<file path="src/rtl/fetch_pkg.sv">
// fetch_pkg: shared definitions for the instruction-fetch controller.
//   fetch_state_e  - fetch FSM state encoding (StRun/StStall/StHalt)
//   OPC_JUMP       - 5-bit opcode of the jump instruction (word bits [15:11])
//   *_DEF          - default widths and bubble word used by fetch_sequencer
package fetch_pkg;

    localparam int unsigned ADDR_W_DEF   = 8;
    localparam int unsigned INSTR_W_DEF  = 16;
    localparam logic [15:0] NOP_WORD_DEF = 16'h0000;
    localparam logic [4:0]  OPC_JUMP     = 5'b10101;

    typedef enum logic [1:0] {
        StRun   = 2'd0,
        StStall = 2'd1,
        StHalt  = 2'd2
    } fetch_state_e;

endpackage

</file>
<file path="src/rtl/jump_predecode.sv">
// jump_predecode: combinational recognition of a jump word.
//   instr_i   - instruction word from instruction memory
//   is_jump_o - opcode field (top 5 bits) equals OPC_JUMP
//   target_o  - jump target, the low ADDR_W bits of the word
module jump_predecode
    import fetch_pkg::*;
#(
    parameter int unsigned ADDR_W  = ADDR_W_DEF,
    parameter int unsigned INSTR_W = INSTR_W_DEF
) (
    input  logic [INSTR_W-1:0] instr_i,
    output logic               is_jump_o,
    output logic [ADDR_W-1:0]  target_o
);

    assign is_jump_o = (instr_i[INSTR_W-1 -: 5] == OPC_JUMP);
    assign target_o  = instr_i[ADDR_W-1:0];

endmodule

</file>
<file path="src/rtl/fetch_sequencer.sv">
// fetch_sequencer: instruction-fetch controller for the 16-bit pipeline.
// Owns the PC, addresses the combinational instruction memory and loads the
// IF/ID register. Edge priority: halt > redirect > stall > normal fetch.
// Ports:
//   clk, rst_n          - clock (rising edge), asynchronous active-low reset
//   imem_addr/imem_data - instruction memory address (= pc) and returned word
//   stall_i             - hold pc and IF/ID
//   redirect_i/_pc_i    - execute-stage jump resolution and its target
//   halt_i              - stop fetching until reset
//   ifid_*              - IF/ID instruction, address, valid, predecode-taken flag
//   flush_idex_o        - squash ID/EX this cycle
//   state_o             - current FSM state (0 RUN, 1 STALL, 2 HALT)
//   bubble_cnt          - saturating count of bubbles loaded into IF/ID
// Build option: define FETCH_PREDECODE_EN to follow jump words in the fetch
// stage (pc <- target, ifid_pred_taken=1); otherwise ifid_pred_taken is 0.
module fetch_sequencer
    import fetch_pkg::*;
#(
    parameter int unsigned        ADDR_W   = ADDR_W_DEF,
    parameter int unsigned        INSTR_W  = INSTR_W_DEF,
    parameter logic [ADDR_W-1:0]  RESET_PC = '0,
    parameter logic [INSTR_W-1:0] NOP_WORD = NOP_WORD_DEF
) (
    input  logic               clk,
    input  logic               rst_n,
    output logic [ADDR_W-1:0]  imem_addr,
    input  logic [INSTR_W-1:0] imem_data,
    input  logic               stall_i,
    input  logic               redirect_i,
    input  logic [ADDR_W-1:0]  redirect_pc_i,
    input  logic               halt_i,
    output logic [INSTR_W-1:0] ifid_instr,
    output logic [ADDR_W-1:0]  ifid_pc,
    output logic               ifid_valid,
    output logic               ifid_pred_taken,
    output logic               flush_idex_o,
    output logic [1:0]         state_o,
    output logic [15:0]        bubble_cnt
);

    fetch_state_e       state_q, state_d;
    logic [ADDR_W-1:0]  pc_q, pc_d;
    logic [INSTR_W-1:0] ifid_instr_q, ifid_instr_d;
    logic [ADDR_W-1:0]  ifid_pc_q, ifid_pc_d;
    logic               ifid_valid_q, ifid_valid_d;
    logic               ifid_pred_q, ifid_pred_d;
    logic [15:0]        bubble_cnt_q, bubble_cnt_d;
    logic               load_bubble;
    logic               pred_jump;
    logic [ADDR_W-1:0]  pred_target;

`ifdef FETCH_PREDECODE_EN
    logic is_jump;

    jump_predecode #(
        .ADDR_W  (ADDR_W),
        .INSTR_W (INSTR_W)
    ) u_jump_predecode (
        .instr_i   (imem_data),
        .is_jump_o (is_jump),
        .target_o  (pred_target)
    );

    // Only taken on a plain fetch in RUN; the redirect/stall/halt paths
    // below already take precedence in the next-state chain.
    assign pred_jump = is_jump && (state_q == StRun);
`else
    assign pred_jump   = 1'b0;
    assign pred_target = '0;
`endif

    always_comb begin
        state_d      = state_q;
        pc_d         = pc_q;
        ifid_instr_d = ifid_instr_q;
        ifid_pc_d    = ifid_pc_q;
        ifid_valid_d = ifid_valid_q;
        ifid_pred_d  = ifid_pred_q;
        bubble_cnt_d = bubble_cnt_q;
        load_bubble  = 1'b0;

        if (state_q == StHalt) begin
            // Frozen until reset; stall and redirect are ignored.
        end else if (halt_i) begin
            state_d     = StHalt;
            load_bubble = 1'b1;
        end else if (redirect_i) begin
            state_d     = StRun;
            pc_d        = redirect_pc_i;
            load_bubble = 1'b1;
        end else if (stall_i) begin
            state_d = StStall;
        end else begin
            state_d      = StRun;
            ifid_instr_d = imem_data;
            ifid_pc_d    = pc_q;
            ifid_valid_d = 1'b1;
            ifid_pred_d  = pred_jump;
            pc_d         = pred_jump ? pred_target : pc_q + ADDR_W'(1);
        end

        if (load_bubble) begin
            ifid_instr_d = NOP_WORD;
            ifid_pc_d    = pc_q;
            ifid_valid_d = 1'b0;
            ifid_pred_d  = 1'b0;
            if (bubble_cnt_q != 16'hFFFF) begin
                bubble_cnt_d = bubble_cnt_q + 16'd1;
            end
        end
    end

    always_ff @(posedge clk or negedge rst_n) begin
        if (!rst_n) begin
            state_q      <= StRun;
            pc_q         <= RESET_PC;
            ifid_instr_q <= NOP_WORD;
            ifid_pc_q    <= '0;
            ifid_valid_q <= 1'b0;
            ifid_pred_q  <= 1'b0;
            bubble_cnt_q <= '0;
        end else begin
            state_q      <= state_d;
            pc_q         <= pc_d;
            ifid_instr_q <= ifid_instr_d;
            ifid_pc_q    <= ifid_pc_d;
            ifid_valid_q <= ifid_valid_d;
            ifid_pred_q  <= ifid_pred_d;
            bubble_cnt_q <= bubble_cnt_d;
        end
    end

    assign imem_addr       = pc_q;
    assign ifid_instr      = ifid_instr_q;
    assign ifid_pc         = ifid_pc_q;
    assign ifid_valid      = ifid_valid_q;
    assign ifid_pred_taken = ifid_pred_q;
    assign flush_idex_o    = redirect_i && (state_q != StHalt);
    assign state_o         = state_q;
    assign bubble_cnt      = bubble_cnt_q;

endmodule

</file>
<file path="config.mk">
export PLATFORM = ihp-sg13g2
export DESIGN_NAME = fetch_sequencer
export DESIGN_NICKNAME = d
export VERILOG_FILES = /design/src/rtl/fetch_pkg.sv /design/src/rtl/jump_predecode.sv /design/src/rtl/fetch_sequencer.sv
export SDC_FILE = /design/constraint.sdc
export NUM_CORES = 1
export LEC_CHECK = 0
export ABC_AREA = 0
export CAP_MARGIN = 40
export CORE_MARGIN = 20
export CORE_UTILIZATION = 50
export CTS_CLUSTER_DIAMETER = 30
export CTS_CLUSTER_SIZE = 5
export DETAILED_ROUTE_END_ITERATION = 8
export DONT_BUFFER_PORTS = 1
export GPL_ROUTABILITY_DRIVEN = 0
export PLACE_DENSITY = 0.75
export SYNTH_ARGS = -nofsm -noshare
export SYNTH_HDL_FRONTEND = slang
export SYNTH_SLANG_ARGS = --single-unit
</file>
<file path="constraint.sdc">
create_clock -name clk -period 1.2 [get_ports clk]
set_input_delay 0.36 -clock clk [delete_from_list [all_inputs] [get_ports clk]]
set_output_delay 0.36 -clock clk [all_outputs]
set_load 0.005 [all_outputs]
</file>
==> qor.csv, run 1 <==
metric,value,unit
post-route-util,0.576,
syn2layout_area_growth,6.99,%
ys_types,33,
grt_pass1_vias,1873,
power_density,633,nW/um2
crit_chain,"nand4_1, nor4_1, mux2_1, a221oi_1",
clock-sinks,51,
timing.slew.headroom,0.843,
fp-row-count,23,
vias_per_cell,6.33,
syn_avg_cell_area,17.8,um2
drv_slew,0,
die_w,133,um
layout_commonest_cell,dfrbpq_1,
start_util,0.538,
grtUsageTotal,0.0657,
dp_hpwl,6540,um
nets,306,
insertion_delay,0.23,ns
clk_path_buf_depth,2,
portBuffers,0,
vias,1771,
drc,0,
cts_root_buffer,buf_4,
wire_per_inst,29.5,um
cts_tree,built,
critPathLaunchType,register,
dieArea,17700,um2
final_cell_mix,"dfrbpq_1, nand2_1, inv_1",
min_period,1.11,ns
seq_area_frac_synth,0.576,
cp.arrival,1.20,ns
ys_ff_latch,51,
syn-instance-count,243,
yosys_warnings,1,
coreArea,8050,um2
slowest_stage,nand4_1,
fillCellCount,431,
nWellTaps,0,
setup.worst_path.end_class,register,
hold_viol_final,0,
hp-class,in2reg,
grt_max_degree,52,
cp.required,1.29,ns
h-tree-depth,3,
placedCellCount,263,
setup_slack,0.0917,ns
dp_slack,-0.0283,ns
diodes,0,
first_pass_iters,4,
yosys.area.top_type,dfrbpq_1,
ir_drop,0.00555,V
syn_nets,272,
skew,0.00451,ns
synthTopCellsByArea,"dfrbpq_1, nand2_1, o21ai_1",
crit_type,reg2reg,
routed_wl,8250,um
syn_area,4330,um2
cp_max_fo,4,
hold_slack,0.206,ns
max_freq,902,MHz
status,finished clean,
yosysTopAreaCellShare,0.576,
p_leak,234,nW
cap_violations,0,
worst_pin_slew,0.393,ns
ctsHoldBuffers,0,
grt_pass1_wl,12800,um
first_iter_violations,134,
finalSetupViolCount,0,
cpPeakStageDelay,0.23,ns
finalNonFillerCells,280,
period_share,0.924,
grt_overflow_total,0,
io_pins,82,
drive_above_1_share,0.0857,
drtAntennaViolNets,0,
clk_pin_slew,0.05,ns
die_h,133,um
drv_fanout,0,
cts_buffers,9,
antenna_found_initial,0,
-- area by class of cell --
class,count,area [um2],area share
multi-input combinational,158,1580,0.341
inverter,24,131,0.0282
clock inverter,5,27.2,0.00587
timing repair buffer,32,258,0.0556
clock buffer,9,131,0.0282
tie,1,7.26,0.00156
sequential,51,2500,0.540
-- kinds of logic after synthesis --
family                    Yosys count  synth area share
xor gates and xnor gates            8            0.0268
DFF                                51             0.576
and+or+nand+nor                    99             0.206
other                               1           0.00167
buffers and inverters              33            0.0569
AOI/OAI and AO/OA                  42            0.0950
muxes                               9            0.0377
-- synthesized netlist by cell type, drive strengths merged --
| cell | number |
|---|---|
| nand2 | 35 |
| or2 | 2 |
| xor2 | 1 |
| tielo | 1 |
| a22oi | 3 |
| a21o | 1 |
| or3 | 1 |
| and4 | 1 |
| nand3b | 3 |
| buf | 9 |
| o21ai | 27 |
| nor3 | 8 |
| inv | 24 |
| a21oi | 7 |
| mux2 | 9 |
| a221oi | 4 |
| or4 | 1 |
| nor4 | 3 |
| nand4 | 9 |
| nor2b | 6 |
| and2 | 7 |
| xnor2 | 7 |
| nand3 | 6 |
| nor2 | 12 |
| nand2b | 5 |
| dfrbpq | 51 |
-- report_power, final --
group | switching (mW) | internal (mW)
registers | 0.00168 | 2.26
logic | 0.0122 | 0.00831
clock network | 0.365 | 0.289
total | 0.378 | 2.56
-- flip-flops by register name, indices dropped and copies added, names as in the netlist --
register and cells:
bubble_cnt 16, ifid_instr 16, ifid_pc 8, imem_addr 8
state_o 2, ifid_valid 1
-- worst max-delay path, delay by kind of cell, from the launching register on --
kind | cells | cell delay [ns]
simple gates | 2 | 0.43
mux | 1 | 0.21
flops | 1 | 0.21
compound gates | 1 | 0.12
-- timing repair --
action                     CTS  global route
setup buffers                0             3
setup endpoints to repair    0             6
resized for setup            0             6
-- per-layer routing --
metal / part of all wire / vias up / global-route usage / routed length, um
Metal4: 0.023 / 0 / 0 / 187
Metal3: 0.46 / 24 / 0.106 / 3780
Metal2: 0.52 / 817 / 0.164 / 4280
Metal1: - / 930 / - / -
Metal5: 0 / - / 0 / 0
-- final timing paths --
check / start / end / slack, ns / cells past startpoint
max: imem_addr[3]$_DFFE_PN0P_ / imem_addr[6]$_DFFE_PN0P_ / 0.09 / 4
min: redirect_i / imem_addr[2]$_DFFE_PN0P_ / 0.21 / 1
max reg2reg: imem_addr[3]$_DFFE_PN0P_ / imem_addr[6]$_DFFE_PN0P_ / 0.09 / 4
min reg2reg: ifid_instr[12]$_DFFE_PN0P_ / ifid_instr[12]$_DFFE_PN0P_ / 0.31 / 2
max in group asynchronous: rst_n / ifid_pc[6]$_DFFE_PN0P_ / 0.93 / 0
min in group asynchronous: rst_n / bubble_cnt[11]$_DFFE_PN0P_ / 0.23 / 0
-- stage by stage --
step	power [mW]	TNS, ns	instance area, um2
after floorplan	2.31	0	4330
after global placement	2.31	0	4440
after detailed placement	2.31	-0.0442	4440
after CTS	2.95	0	4600
after global routing	3.01	-0.00315	4640
final	2.93	0	4640
Note: power is estimated with default switching activity, not from simulation.
==> run 2, diff against run 1 <==
--- a/config.mk
+++ b/config.mk
@@ -14,7 +14,9 @@
 export DETAILED_ROUTE_END_ITERATION = 8
 export DONT_BUFFER_PORTS = 1
 export GPL_ROUTABILITY_DRIVEN = 0
+export GPL_TIMING_DRIVEN = 0
 export PLACE_DENSITY = 0.75
 export SYNTH_ARGS = -nofsm -noshare
 export SYNTH_HDL_FRONTEND = slang
+export SYNTH_HIERARCHICAL = 1
 export SYNTH_SLANG_ARGS = --single-unit
==> run 2 against run 1 <==
  * Via count fell by 1.2%
  * Worst setup slack got worse by 0.043 ns
  * Clock power fell by 0.8%
  * Sequential cell count did not move
  * Largest power group unchanged
  * Highest routed layer unchanged
==> qor.csv, run 2 <==
metric,value,unit
cp.required,0.84,ns
wl_metal4,225,um
wire_per_inst,31.1,um
grt_overflow_total,0,
drv_fanout,0,
hp-class,in2async,
cts_buffers,9,
metal2_length,4680,um
coreArea,8050,um2
syn_nets,272,
cap_violations,0,
setup.worst_path.end_class,output port,
cp.arrival,0.79,ns
status,finished clean,
p_leak,230,nW
clk_path_buf_depth,2,
ys_types,33,
portBuffers,0,
io_pins,82,
seq_area_frac_synth,0.576,
syn2layout_area_growth,8.96,%
max_freq,868,MHz
grt_pass1_vias,1784,
grtUsageTotal,0.0675,
synth.most_common_cell,dfrbpq_1,
netlist_top_cells_count,"dfrbpq_1, nand2_1, o21ai_1, inv_1, nor2_1",
cts_tree,built,
top_layer_used,Metal4,
worst_pin_slew,0.260,ns
ctsHoldBuffers,0,
vias_per_cell,6.29,
drive_above_1_share,0.155,
timing.slew.headroom,0.896,
period_share,0.960,
grt_max_degree,52,
min_period,1.15,ns
finalSetupViolCount,0,
drv_slew,0,
die_w,133,um
final_cell_mix,"dfrbpq_1, nand2_1, inv_1",
drc,0,
nWellTaps,0,
cp_max_fo,8,
reg2reg_slack,0.08,ns
synth-main-ff-cell,dfrbpq_1,
critPathLaunchType,primary input,
finalPower,2.94,mW
routed_wl,8660,um
antenna_found_initial,0,
dp_hpwl,6680,um
first_iter_violations,116,
die_h,133,um
start_util,0.538,
ys_ff_latch,51,
ir_drop,0.00389,V
insertion_delay,0.23,ns
r2r_start,bubble_cnt[13]$_DFFE_PN0P_,
placedCellCount,251,
wl_metal3,3760,um
clk_pin_slew,0.05,ns
syn_avg_cell_area,17.8,um2
syn-instance-count,243,
fp-row-count,23,
yosys.area.top_type,dfrbpq_1,
grt_pass1_wl,12800,um
yosys_warnings,3,
yosysTopAreaCellShare,0.576,
drtAntennaViolNets,0,
vias,1750,
cts_root_buffer,buf_4,
r2r_end,bubble_cnt[0]$_DFFE_PN0P_,
layout_commonest_cell,dfrbpq_1,
synthTopCellsByArea,"dfrbpq_1, nand2_1, o21ai_1",
hold_viol_final,0,
r2r_cells,5,
skew,0.00633,ns
h-tree-depth,3,
nets,304,
dieArea,17700,um2
finalNonFillerCells,278,
syn_area,4330,um2
power_density,622,nW/um2
crit_type,in2out,
diodes,0,
first_pass_iters,4,
post-route-util,0.586,
clock-sinks,51,
[run 2: worst max-delay path, stage by stage]
cell,delay (ns)
buf_8,0.05
buf_2,0.12
inv_1,0.13
nor2_1,0.12
[run 2: logic make-up (layout without fill, tap and decap cells)]
| family | Yosys count | after routing | share of synthesized area |
|---|---|---|---|
| AND/OR/NAND/NOR | 99 | 99 | 0.206 |
| XOR/XNOR | 8 | 8 | 0.0268 |
| flip-flops | 51 | 51 | 0.576 |
| AO/OA/AOI/OAI | 42 | 42 | 0.0950 |
| multiplexers | 9 | 9 | 0.0377 |
| other | 1 | 1 | 0.00167 |
| buffers and inverters | 33 | 68 | 0.0569 |
[run 2: layer usage]
| metal | global-route usage | up-vias |
|---|---|---|
| Metal5 | 0 | - |
| Metal4 | 0 | 0 |
| Metal3 | 0.104 | 36 |
| Metal2 | 0.175 | 789 |
| Metal1 | - | 925 |
[run 2: per-stage QoR]
step	cell area, um2	hold slack (ns)	worst slack (ns)	setup TNS, ns
6_report	4720	0.226	0.0484	0
4_1_cts	4640	0.223	-0.0368	-0.0368
2_1_floorplan	4330	0.270	0.0814	0
3_3_place_gp	4330	0.292	-0.113	-0.568
5_1_grt	4720	0.208	-0.0214	-0.0214
3_5_place_dp	4390	0.297	-0.418	-10.08
[run 2: final cells by class]
type / instances / area, um2
plain buffers: 8 / 92.5
inverters: 24 / 131
tie cells: 1 / 7.26
multi-input cells: 158 / 1600
flip-flops and latches: 51 / 2520
repair buffers: 22 / 216
clock buffers: 9 / 131
clock inverters: 5 / 27.2
fillers: 431 / 3330
[run 2: timing repair]
item / 4_1_cts / 5_1_grt
resized for setup: 12 / 15
pin swaps: 2 / 7
setup buffers: 6 / 9
setup endpoints to repair: 33 / 27
[run 2: how the worst max path moves through the flow]
stage | start | cells past startpoint | to | slack [ns]
after floorplan | redirect_i | 6 | bubble_cnt[11]$_DFFE_PN0P_ | 0.08
after global placement | redirect_i | 5 | imem_addr[6]$_DFFE_PN0P_ | -0.11
after detailed placement | redirect_i | 8 | bubble_cnt[5]$_DFFE_PN0P_ | -0.42
after CTS | state_o[1]$_DFFE_PN0N_ | 8 | bubble_cnt[9]$_DFFE_PN0P_ | -0.04
after global routing | bubble_cnt[13]$_DFFE_PN0P_ | 5 | bubble_cnt[0]$_DFFE_PN0P_ | -0.02
final | redirect_i | 4 | flush_idex_o | 0.05
[run 2: power breakdown]
group | total, mW | internal [mW] | switching [mW]
clock | 0.649 | 0.289 | 0.360
combinational | 0.0262 | 0.0117 | 0.0145
sequential | 2.26 | 2.26 | 0.00287
total | 2.94 | 2.56 | 0.378
